**src/rtl/sevenseg_pkg.sv**
```systemverilog
// rtl/sevenseg_pkg.sv - shared types, register field positions and hex segment table
package sevenseg_pkg;

  typedef logic [7:0] seg_t;

  typedef enum logic [1:0] {
    SEL_D0   = 2'b00,
    SEL_D1   = 2'b01,
    SEL_CTRL = 2'b10
  } sel_e;

  localparam int CTRL_EN_BIT  = 0;
  localparam int CTRL_LZB_BIT = 1;
  localparam int CTRL_DP0_LSB = 4;
  localparam int CTRL_DP1_LSB = 8;

  // Only enable, blanking and the two dp masks are storage; the rest read back 0
  localparam logic [15:0] CTRL_RST  = 16'h0001;
  localparam logic [15:0] CTRL_MASK = 16'h0FF3;

  // Active-low {dp,g,f,e,d,c,b,a}; dp bit is replaced by the dp mask downstream
  localparam seg_t HEX_SEG [16] = '{
    8'hC0, 8'hF9, 8'hA4, 8'hB0, 8'h99, 8'h92, 8'h82, 8'hF8,
    8'h80, 8'h90, 8'h88, 8'h83, 8'hC6, 8'hA1, 8'h86, 8'h8E
  };

endpackage

```
**src/rtl/hex_to_7seg.sv**
```systemverilog
// rtl/hex_to_7seg.sv - combinational nibble to active-low seven-segment code
module hex_to_7seg
  import sevenseg_pkg::*;
(
  input  logic [3:0] nibble_i,
  output seg_t       seg_o
);

  assign seg_o = HEX_SEG[nibble_i];

endmodule

```
**src/rtl/sevenseg_display_ctrl.sv**
```systemverilog
// rtl/sevenseg_display_ctrl.sv - double-buffered dual 4-digit seven-segment scanner
module sevenseg_display_ctrl
  import sevenseg_pkg::*;
#(
  parameter int REFRESH_DIV = 100_000,
  parameter int GUARD       = 16
) (
  input  logic        i_mclk,
  input  logic        i_reset_n,
  input  logic        i_we,
  input  logic [1:0]  i_sel,
  input  logic [15:0] i_wdata,
  output logic [15:0] o_rdata,
  output logic [7:0]  D0_seg,
  output logic [3:0]  D0_a,
  output logic [7:0]  D1_seg,
  output logic [3:0]  D1_a
);

  localparam int            CW      = $clog2(REFRESH_DIV);
  localparam logic [CW-1:0] CNT_MAX = CW'(REFRESH_DIV - 1);
  localparam logic [CW-1:0] GUARD_C = CW'(GUARD);

  logic [CW-1:0] cnt_q, cnt_d;
  logic [1:0]    idx_q, idx_d;
  logic [15:0]   sh0_q, sh0_d, sh1_q, sh1_d;
  logic [15:0]   disp0_q, disp0_d, disp1_q, disp1_d;
  logic [15:0]   ctrl_q, ctrl_d;
  logic [7:0]    seg0_q, seg0_d, seg1_q, seg1_d;
  logic [3:0]    an0_q, an0_d, an1_q, an1_d;

  sel_e        sel;
  logic        wrap, frame, active, blank0, blank1;
  logic [15:0] sft0, sft1;
  logic [3:0]  an_on, dpm0, dpm1;
  seg_t        hex0, hex1;

  assign sel = sel_e'(i_sel);

  hex_to_7seg u_hex0 (.nibble_i(sft0[3:0]), .seg_o(hex0));
  hex_to_7seg u_hex1 (.nibble_i(sft1[3:0]), .seg_o(hex1));

  // Register readback returns shadows, not what is currently on the glass
  always_comb begin
    case (sel)
      SEL_D0:   o_rdata = sh0_q;
      SEL_D1:   o_rdata = sh1_q;
      SEL_CTRL: o_rdata = ctrl_q;
      default:  o_rdata = 16'h0000;
    endcase
  end

  // Scan timing, register writes and frame-boundary commit of shadows
  always_comb begin
    wrap   = (cnt_q == CNT_MAX);
    frame  = wrap && (idx_q == 2'd3);
    cnt_d  = wrap ? '0 : cnt_q + 1'b1;
    idx_d  = wrap ? idx_q + 2'd1 : idx_q;
    sh0_d  = (i_we && sel == SEL_D0) ? i_wdata : sh0_q;
    sh1_d  = (i_we && sel == SEL_D1) ? i_wdata : sh1_q;
    ctrl_d = (i_we && sel == SEL_CTRL) ? (i_wdata & CTRL_MASK) : ctrl_q;
    // Commit from the next-shadow so a write on the boundary edge is the one shown
    disp0_d = frame ? sh0_d : disp0_q;
    disp1_d = frame ? sh1_d : disp1_q;
  end

  // Per-slot pin values derived from the current counter, index and display data
  always_comb begin
    sft0   = disp0_q >> {idx_q, 2'b00};
    sft1   = disp1_q >> {idx_q, 2'b00};
    dpm0   = ctrl_q[CTRL_DP0_LSB +: 4];
    dpm1   = ctrl_q[CTRL_DP1_LSB +: 4];
    active = ctrl_q[CTRL_EN_BIT] && (cnt_q >= GUARD_C);
    // A digit is leading-zero when it and every more significant nibble are zero
    blank0 = ctrl_q[CTRL_LZB_BIT] && (idx_q != 2'd0) && (sft0 == 16'h0000);
    blank1 = ctrl_q[CTRL_LZB_BIT] && (idx_q != 2'd0) && (sft1 == 16'h0000);
    an_on  = ~(4'b0001 << idx_q);
    an0_d  = (active && !blank0) ? an_on : 4'hF;
    an1_d  = (active && !blank1) ? an_on : 4'hF;
    seg0_d = (active && !blank0) ? {~dpm0[idx_q], hex0[6:0]} : 8'hFF;
    seg1_d = (active && !blank1) ? {~dpm1[idx_q], hex1[6:0]} : 8'hFF;
  end

  // State and registered pins; reset blanks the displays without needing a clock
  always_ff @(posedge i_mclk or negedge i_reset_n) begin
    if (!i_reset_n) begin
      cnt_q   <= '0;
      idx_q   <= 2'd0;
      sh0_q   <= 16'h0000;
      sh1_q   <= 16'h0000;
      disp0_q <= 16'h0000;
      disp1_q <= 16'h0000;
      ctrl_q  <= CTRL_RST;
      seg0_q  <= 8'hFF;
      seg1_q  <= 8'hFF;
      an0_q   <= 4'hF;
      an1_q   <= 4'hF;
    end else begin
      cnt_q   <= cnt_d;
      idx_q   <= idx_d;
      sh0_q   <= sh0_d;
      sh1_q   <= sh1_d;
      disp0_q <= disp0_d;
      disp1_q <= disp1_d;
      ctrl_q  <= ctrl_d;
      seg0_q  <= seg0_d;
      seg1_q  <= seg1_d;
      an0_q   <= an0_d;
      an1_q   <= an1_d;
    end
  end

  assign D0_seg = seg0_q;
  assign D1_seg = seg1_q;
  assign D0_a   = an0_q;
  assign D1_a   = an1_q;

endmodule

```
**config.mk**
```make
export PLATFORM = ihp-sg13g2
export DESIGN_NAME = sevenseg_display_ctrl
export DESIGN_NICKNAME = d
export VERILOG_FILES = /design/src/rtl/sevenseg_pkg.sv /design/src/rtl/hex_to_7seg.sv /design/src/rtl/sevenseg_display_ctrl.sv
export SDC_FILE = /design/constraint.sdc
export NUM_CORES = 1
export LEC_CHECK = 0
export ABC_AREA = 1
export BUFFER_PORTS_ARGS = -buffer_cell sg13g2_buf_2
export CORE_ASPECT_RATIO = 0.7
export CORE_MARGIN = 24
export CORE_UTILIZATION = 58
export CTS_CLUSTER_SIZE = 4
export DETAILED_ROUTE_END_ITERATION = 8
export PLACE_DENSITY = 0.81
export REMOVE_ABC_BUFFERS = 1
export SYNTH_ARGS = -nofsm -noshare
export SYNTH_HDL_FRONTEND = slang
export SYNTH_HIERARCHICAL = 1
export SYNTH_SLANG_ARGS = --single-unit
```
**constraint.sdc**
```tcl
create_clock -name i_mclk -period 1.75 [get_ports i_mclk]
set_input_delay 0.175 -clock i_mclk [delete_from_list [all_inputs] [get_ports i_mclk]]
set_output_delay 0.175 -clock i_mclk [all_outputs]
set_load 0.02 [all_outputs]
```
### After elaboration in Yosys (flattened, before gate mapping)

Memories as Yosys holds them, arrays and structs flattened.
Cells that the tools add are included.

* register bits: 117
* ROM bits: 256
* bits of input ports: 21
* memories: 2

* add/sub/neg operators: 2
* order comparisons: 4
* equality and inequality tests: 4
* shift operators: 3
* multiplexer cells: 16
* bitwise gates (word level): 5
* reduce and logical (&&, ||, !) cells: 16

Memories
* (name not given): words 16, width 8, rd ports 1, clocked after memory_dff 0, wr ports 0, line hex_to_7seg.sv:9 `assign seg_o = HEX_SEG[nibble_i];`
* (name not given): words 16, width 8, rd ports 1, clocked after memory_dff 0, wr ports 0, line hex_to_7seg.sv:9

Operators by type and width (number)
* $pmux W16 S3: 1
* $logic_not A16 Y1: 2
* $mux W16: 2
* $shr A16 B4 Y16: 2
* $mux W7: 4
* $add A17 B1 Y17 const B: 1
* $eq A17 B17 Y1 const B: 1
* $ge A17 B5 Y1 const B: 1
* $mux W17: 1
* $mux W8: 2
* $ge A5 B5 Y1 const B: 2
* $logic_and A1 B1 Y1: 10
* $not A4 Y5: 2
* $mux W4: 2
* $bmux W1 S2: 2
* $eq A2 B2 Y1 const B: 2
* $not A4 Y4: 1
* $shl A1 B2 Y4 const A: 1
* $lt A2 B3 Y1 const B: 1
* $add A2 B1 Y2 const B: 1
* $eq A2 B1 Y1 const B: 1
* $logic_not A1 Y1: 2
* $logic_not A2 Y1: 1
* $mux W1: 2
* 2 further kinds: 3

### Logic depth before layout (Yosys ltp)

Gate-level depths: netlist of run 1.

* depth after elaboration: 6
* depth in mapped cells: 12
* mapped depth without buffers: 11

### By module

The synthesis of run 1 kept the hierarchy.

Modules (own cells, without submodules)
* sevenseg_display_ctrl: times used 1, cells an instance 588, area an instance 9369.1 um2
* hex_to_7seg (u_hex1): times used 1, cells an instance 37, area an instance 353.7 um2
* hex_to_7seg (u_hex0): times used 1, cells an instance 36, area an instance 313.9 um2

### Worst setup path before layout of run 1

OpenSTA, ideal clock, no wires.

* path type: register -> register
* from: register cnt_q[0]
* to: register cnt_q[16]
* library setup time: 0.119 ns
* arrival time: 1.281 ns
* data required time: 1.631 ns
* slack: 0.350 ns
* stages on the path, launching flop included: 10
* path buffers: 0
* cell sequence: dfrbpq_1 > nand2_2 > nor3_2 > nand4_1 > nor3_2 > nand4_1 > nor3_2 > nand3_1 > nand2_1 > nor2b_2

* cells in the longest elaborated chain, start to end: 2

Ends and longest elaborated chain
* start, declared: line sevenseg_display_ctrl.sv:24 `logic [CW-1:0] cnt_q, cnt_d;`
* start signal, assigned: line sevenseg_display_ctrl.sv:99 `cnt_q <= cnt_d;`
* $add A17 B1 Y17 or $eq A17 B17 Y1 (tied branches): line sevenseg_display_ctrl.sv:57, sevenseg_display_ctrl.sv:55
* $mux W17 (*): line sevenseg_display_ctrl.sv:57 `cnt_d = wrap ? '0 : cnt_q + 1'b1;`
* named net cnt_d[16]: line sevenseg_display_ctrl.sv:24

Mark *: on every way through the listed nets, which the timed path passes. The rest lies on a longest branch.
A chain may end at the register's enable or synchronous reset.

### Worst setup path after layout of run 1

Ends and elaborated chain as after synthesis.

==> results.toml, run 1 <==
[clock_tree]
cts.clk_slew.worst_paths_ns = 0.02
cts-htree-levels = 5
clkSinkCount = 116
cts_tree = "built"
clockRootBuffer = "buf_8"
cts_made_buffers = 49
max-clock-path-buffers = 3
insertion_delay_ns = 0.37

[worst_setup_path]
arrival_ns = 1.87
slowest_delay_ns = 0.23
critPathMostFrequentCell = "nor3_2"
crit_required_ns = 2.00
cp_max_fo = 4
r2r_start = "cnt_q[0]$_DFF_PN0_"
r2r_end = "cnt_q[16]$_DFF_PN0_"
crit_chain = "nand2_2 -> nor3_2 -> nand4_1 -> nor3_2 -> nand4_1 -> nor3_2 -> nand3_1 -> nand2_1 -> nor2b_2"
cp-start-kind = "register"
crit_slowest_cell = "dfrbpq_1"
endpoint_kind = "register"
rr_worst_depth = 9
path_class = "register to register"
r2r_slack_ns = 0.13

[routing]
drc = 0
drt-initial-drc-count = 460
post_drt_wl_per_cell_microns = 25.09
drtAntennaViolNets = 0
dr.pass1.iters = 4
post_drt_via_cell_ratio = 6.010
wl_mm = 20.47
vias = 4904

[place]
portBuffers = 60
dpl.hpwl_mm = 15.19
gp_congestion = 0.5697

[power]
pwr_density_cell_mw_per_mm2 = 640.8
peakVddDrop_mv = 14.64
static-leakage-power_nw = 363.8

[sta]
timing.final.crit_share_pct = 92.50
slew_violations = 0
max_slew_margin_pct = 82.63
fmax_mhz = 617.8
rsz0062_at_grt = "true"
tightest_slew_ns = 0.4354
setup_violations = 0
min_period_ns = 1.619
drv_fanout = 1
setup_tns_ns = 0
hold_viol = 0
fin_worst_skew_ns = 0.01033

[min_path]
worstHoldPathCells = 3
holdPathEnd = "ctrl_q[1]$_DFFE_PN0P_"
hold_path.class = "input pin to register"
hp-start = "i_wdata[1]"

[finish]
layout-drive-gt1-share_pct = 17.52
area_growth_pct = 24.29
nets = 827
fin_util_pct = 74.88
nFillCells = 710
diodes = 0

[logic_synthesis]
synth_area_sq_mm = 0.01001
syn_avg_cell_area_sq_um = 15.23
syn_inst = 657
yosysWarningCount = 5

[global_routing]
antenna_found_initial = 0
overflow = 0
grt_usage_pct = 8.809
grt_max_degree = 17
grt_pass1_vias = 4954
grt_pass1_wl_mm = 32.78

[floorplanning]
die_w_microns = 205.0
die_height_microns = 157.9
std_cell_rows = 28
design.core.area_sq_mm = 0.01661
start_util_pct = 60.24
die-area_sq_mm = 0.03237
ios = 61
num_tap_cells = 0

[run]
max_cap_viol_count = 0

[outcome]
outcome = "finished with violations"
failed_checks = "fanout limit"
layout make-up:
class	count	area, sq um	share of cell area (%)
clock inverters	12	65.32	0.5251
multi-input cells	408	3534	28.41
inverters	108	616.9	4.959
repair buffers	123	1036	8.328
flip-flops and latches	116	5683	45.68
clock buffers	49	1504	12.09
worst max-delay path, delay by kind of cell (launching register included):
family / cells / cell delay (ns)
and+or+nand+nor: 9 / 1.27
DFF: 1 / 0.23
per-layer routing:
layer,up-vias,wire length [microns],share of wire [%],track usage (%)
Metal5,-,36,0.18,0
Metal4,5,923,4.5,0.2254
Metal3,149,9446,46,14.29
Metal2,2261,10070,49,21.67
Metal1,2489,-,-,-
worst max path at each step:
| stage | startpoint | to | slack, ns | cells past startpoint |
|---|---|---|---|---|
| 2_1_floorplan | cnt_q[0]$_DFF_PN0_ | disp0_q[0]$_DFFE_PN0P_ | -0.23 | 8 |
| 3_3_place_gp | idx_q[1]$_DFFE_PN0P_ | D1_seg[3]$_DFF_PN1_ | 0.24 | 9 |
| 3_5_place_dp | cnt_q[0]$_DFF_PN0_ | cnt_q[16]$_DFF_PN0_ | 0.05 | 9 |
| 4_1_cts | cnt_q[0]$_DFF_PN0_ | cnt_q[16]$_DFF_PN0_ | 0.08 | 9 |
| 5_1_grt | cnt_q[0]$_DFF_PN0_ | cnt_q[16]$_DFF_PN0_ | -0.01 | 9 |
| 6_report | cnt_q[0]$_DFF_PN0_ | cnt_q[16]$_DFF_PN0_ | 0.13 | 9 |
what timing repair did:
| action | 4_1_cts | 5_1_grt |
|---|---|---|
| hold buffers | 1 | 0 |
| setup buffers | 1 | 3 |
| endpoints found under the hold margin | 1 | 0 |
| resized for setup | 0 | 2 |
| endpoints found under the setup margin | 1 | 5 |
| pin swaps | 1 | 3 |
flip-flops by register name, summed over array words and instances, names as in the netlist:
register,count
D0_a,3
D0_seg,8
D1_a,4
D1_seg,8
cnt_q,17
ctrl_q,10
disp0_q,16
disp1_q,16
idx_q,2
sh0_q,16
sh1_q,16
through the flow:
step	setup slack [ns]	hold WS, ns	std cells	total power [W]	area (sq um)
finish	0.1313	0.03080	816	0.007971	12440
global route	-0.01370	0.01382	816	0.008212	12440
CTS	0.08236	0.008225	813	0.007992	12410
detailed placement	0.04924	0.2713	750	0.004210	10820
global placement	0.2388	0.2691	750	0.004190	10820
floorplan	-0.2311	0.2565	632	0.003984	9827
where the power goes:
group	switching (W)	internal (W)
clock network	0.00106	0.00272
registers	0.0000634	0.00369
logic	0.000288	0.000150
total	0.00141	0.00656
cell usage in the layout (no fill, tap or decap):
master / n
nand2_1: 125
xnor2_1: 6
nand3_1: 28
dlygate4sd3_1: 1
nor2b_2: 1
buf_4: 2
or2_1: 2
a22oi_1: 14
buf_2: 66
nor3_2: 4
nor3_1: 11
nand3b_1: 3
and3_1: 1
a21oi_1: 31
buf_1: 54
nor4_1: 1
inv_1: 114
buf_16: 16
inv_4: 2
xor2_1: 2
buf_8: 33
inv_2: 3
inv_8: 1
nand4_1: 8
nor2_1: 59
a21o_1: 2
nor2b_1: 10
nor2_2: 5
nand2_2: 10
nand2b_1: 8
o21ai_1: 77
dfrbpq_1: 116
(Power assumes the default switching activity.)
==> run 2: changes to the inputs <==
--- a/config.mk
+++ b/config.mk
@@ -9,10 +9,10 @@
 export BUFFER_PORTS_ARGS = -buffer_cell sg13g2_buf_2
 export CORE_ASPECT_RATIO = 0.7
 export CORE_MARGIN = 24
-export CORE_UTILIZATION = 58
+export CORE_UTILIZATION = 50
 export CTS_CLUSTER_SIZE = 4
 export DETAILED_ROUTE_END_ITERATION = 8
-export PLACE_DENSITY = 0.81
+export PLACE_DENSITY = 0.72
 export REMOVE_ABC_BUFFERS = 1
 export SYNTH_ARGS = -nofsm -noshare
 export SYNTH_HDL_FRONTEND = slang
==> constraint.sdc (replaced) <==
create_clock -name i_mclk -period 1.75 [get_ports i_mclk]
set_input_delay 0.35 -clock i_mclk [delete_from_list [all_inputs] [get_ports i_mclk]]
set_output_delay 0.35 -clock i_mclk [all_outputs]
set_load 0.02 [all_outputs]
==> run 2 against run 1 <==
  * The run still ends with fanout limit unresolved
  * Count of clock-buffer cells in the layout unchanged
  * Worst hold slack better by 0.11 ns
  * Critical path depth up 1
  * Combinational power up 3%
  * Wire length about the same
  * Cell count up 0.12%
  * Die area up 12%
  * Register-to-register slack worse by 0.06 ns
  * Sequential share of layout area down 0.10 points
  * Critical endpoint unchanged
==> results.toml, run 2 (synthesized netlist as in run 1, its figures left out) <==
[finish]
nets = 828
area_growth_pct = 24.56
largest_reg_flops = 17
layout_commonest_cell = "nand2_1"
layout.cells.non_filler = 817
final_cell_mix = "125 x nand2_1, 116 x dfrbpq_1, 114 x inv_1"
regMostFlops = "cnt_q"
design_area_sq_mm = 0.01247
fin_util_pct = 65.07
layout-drive-gt1-share_pct = 17.87
diodes = 0

[outcome]
failed_checks = "fanout limit"
outcome = "finished with violations"

[sta]
slew_violations = 0
hold_viol = 0
min_period_ns = 1.680
fin_worst_skew_ns = 0.005264
holdWs_ns = 0.1445
tightest_slew_ns = 0.4385
setup_violations = 0
fmax_mhz = 595.1
max_slew_margin_pct = 82.51
rsz0062_at_grt = "true"
drv_fanout = 1
timing.final.crit_share_pct = 96.03

[floorplanning]
std_cell_rows = 30
die_w_microns = 217.1
die_height_microns = 166.4
design.core.area_sq_mm = 0.01916
ios = 61
die-area_sq_mm = 0.03612
num_tap_cells = 0
start_util_pct = 52.23

[run]
max_cap_viol_count = 0

[worst_setup_path]
crit_slowest_cell = "nand4_1"
r2r_slack_ns = 0.07
cp_max_fo = 5
cp-start-kind = "register"
slowest_delay_ns = 0.22
worstSetupEndpoint = "cnt_q[16]$_DFF_PN0_"
crit_chain = "nand2_2 -> nor3_2 -> nand4_1 -> nor3_2 -> nand4_1 -> buf_2 -> nor3_2 -> nand3_1 -> nand2_1 -> nor2b_2"
path_class = "register to register"
startpoint = "cnt_q[0]$_DFF_PN0_"
crit_required_ns = 1.99
critPathMostFrequentCell = "nor3_2"
r2r_start = "cnt_q[0]$_DFF_PN0_"
rr_worst_depth = 10
r2r_end = "cnt_q[16]$_DFF_PN0_"
endpoint_kind = "register"
arrival_ns = 1.92

[global_routing]
grt_usage_pct = 7.711
grt_max_degree = 17
overflow = 0
antenna_found_initial = 0
grt_pass1_vias = 4864
grt_pass1_wl_mm = 32.57

[clock_tree]
max-clock-path-buffers = 3
insertion_delay_ns = 0.36
cts_tree = "built"
cts_made_buffers = 49
cts-htree-levels = 5
clockRootBuffer = "buf_8"
cts.clk_slew.worst_paths_ns = 0.02
clkSinkCount = 116

[routing]
post_drt_via_cell_ratio = 5.901
vias = 4821
drtAntennaViolNets = 0
wl_mm = 20.46
drc = 0
dr.pass1.iters = 5
post_drt_wl_per_cell_microns = 25.04
drt-initial-drc-count = 235

[place]
portBuffers = 60
dp.cells = 751
gp_congestion = 0.5119
dpl.hpwl_mm = 15.84
place_area_sq_mm = 0.01085

[power]
pwr_density_cell_mw_per_mm2 = 640.3
power_w = 0.007982
static-leakage-power_nw = 508.4
peakVddDrop_mv = 19.87

[min_path]
hold_path.class = "input pin to register"
==> run 2: per-layer routing <==
layer   wire length [microns]  vias to the layer above  GRT usage (%)
Metal3                   9971                      117          13.62
Metal5                      0                        -              0
Metal1                      -                     2494              -
Metal2                   9913                     2210          17.60
Metal4                    572                        0              0
==> run 2: through the flow <==
stage	worst slack (ns)	setup TNS [ns]
global route	-0.07102	-0.08855
CTS	0.007360	0
finish	0.06953	0
global placement	0.1555	0
detailed placement	0.05556	0
floorplan	-0.2311	-7.394
==> run 2: layout make-up <==
cell class	instances	area (sq um)
flip-flops and latches	116	5683
repair buffers	124	1071
clock inverters	12	65.32
clock buffers	49	1504
inverters	108	616.9
fillers	968	6693
multi-input cells	408	3527
==> run 2: how the worst min path moves through the flow <==
stage | from | to | slack [ns] | cells after the start
3_3_place_gp | cnt_q[1]$_DFF_PN0_ | cnt_q[1]$_DFF_PN0_ | 0.27 | 1
5_1_grt | i_wdata[0] | ctrl_q[0]$_DFFE_PN1P_ | 0.14 | 2
4_1_cts | i_wdata[0] | ctrl_q[0]$_DFFE_PN1P_ | 0.13 | 2
6_report | i_wdata[0] | ctrl_q[0]$_DFFE_PN1P_ | 0.14 | 2
2_1_floorplan | cnt_q[1]$_DFF_PN0_ | cnt_q[1]$_DFF_PN0_ | 0.26 | 1
3_5_place_dp | cnt_q[1]$_DFF_PN0_ | cnt_q[1]$_DFF_PN0_ | 0.27 | 1
==> run 2: power by group <==
part           switching (W)  internal (W)
Combinational       0.000298      0.000150
Sequential         0.0000625       0.00369
Clock                0.00106       0.00272
Total                0.00142       0.00656
==> run 2: worst max-delay path, delay by kind of cell, from the launching register on <==
kind	cells	cell delay (ns)
flip-flops	1	0.21
buffers and inverters	1	0.11
AND/OR/NAND/NOR	9	1.24
==> run 2: what timing repair did <==
item	4_1_cts	5_1_grt
resized for setup	0	0
endpoints found under the setup margin	0	8
hold buffers	0	0
setup buffers	0	5
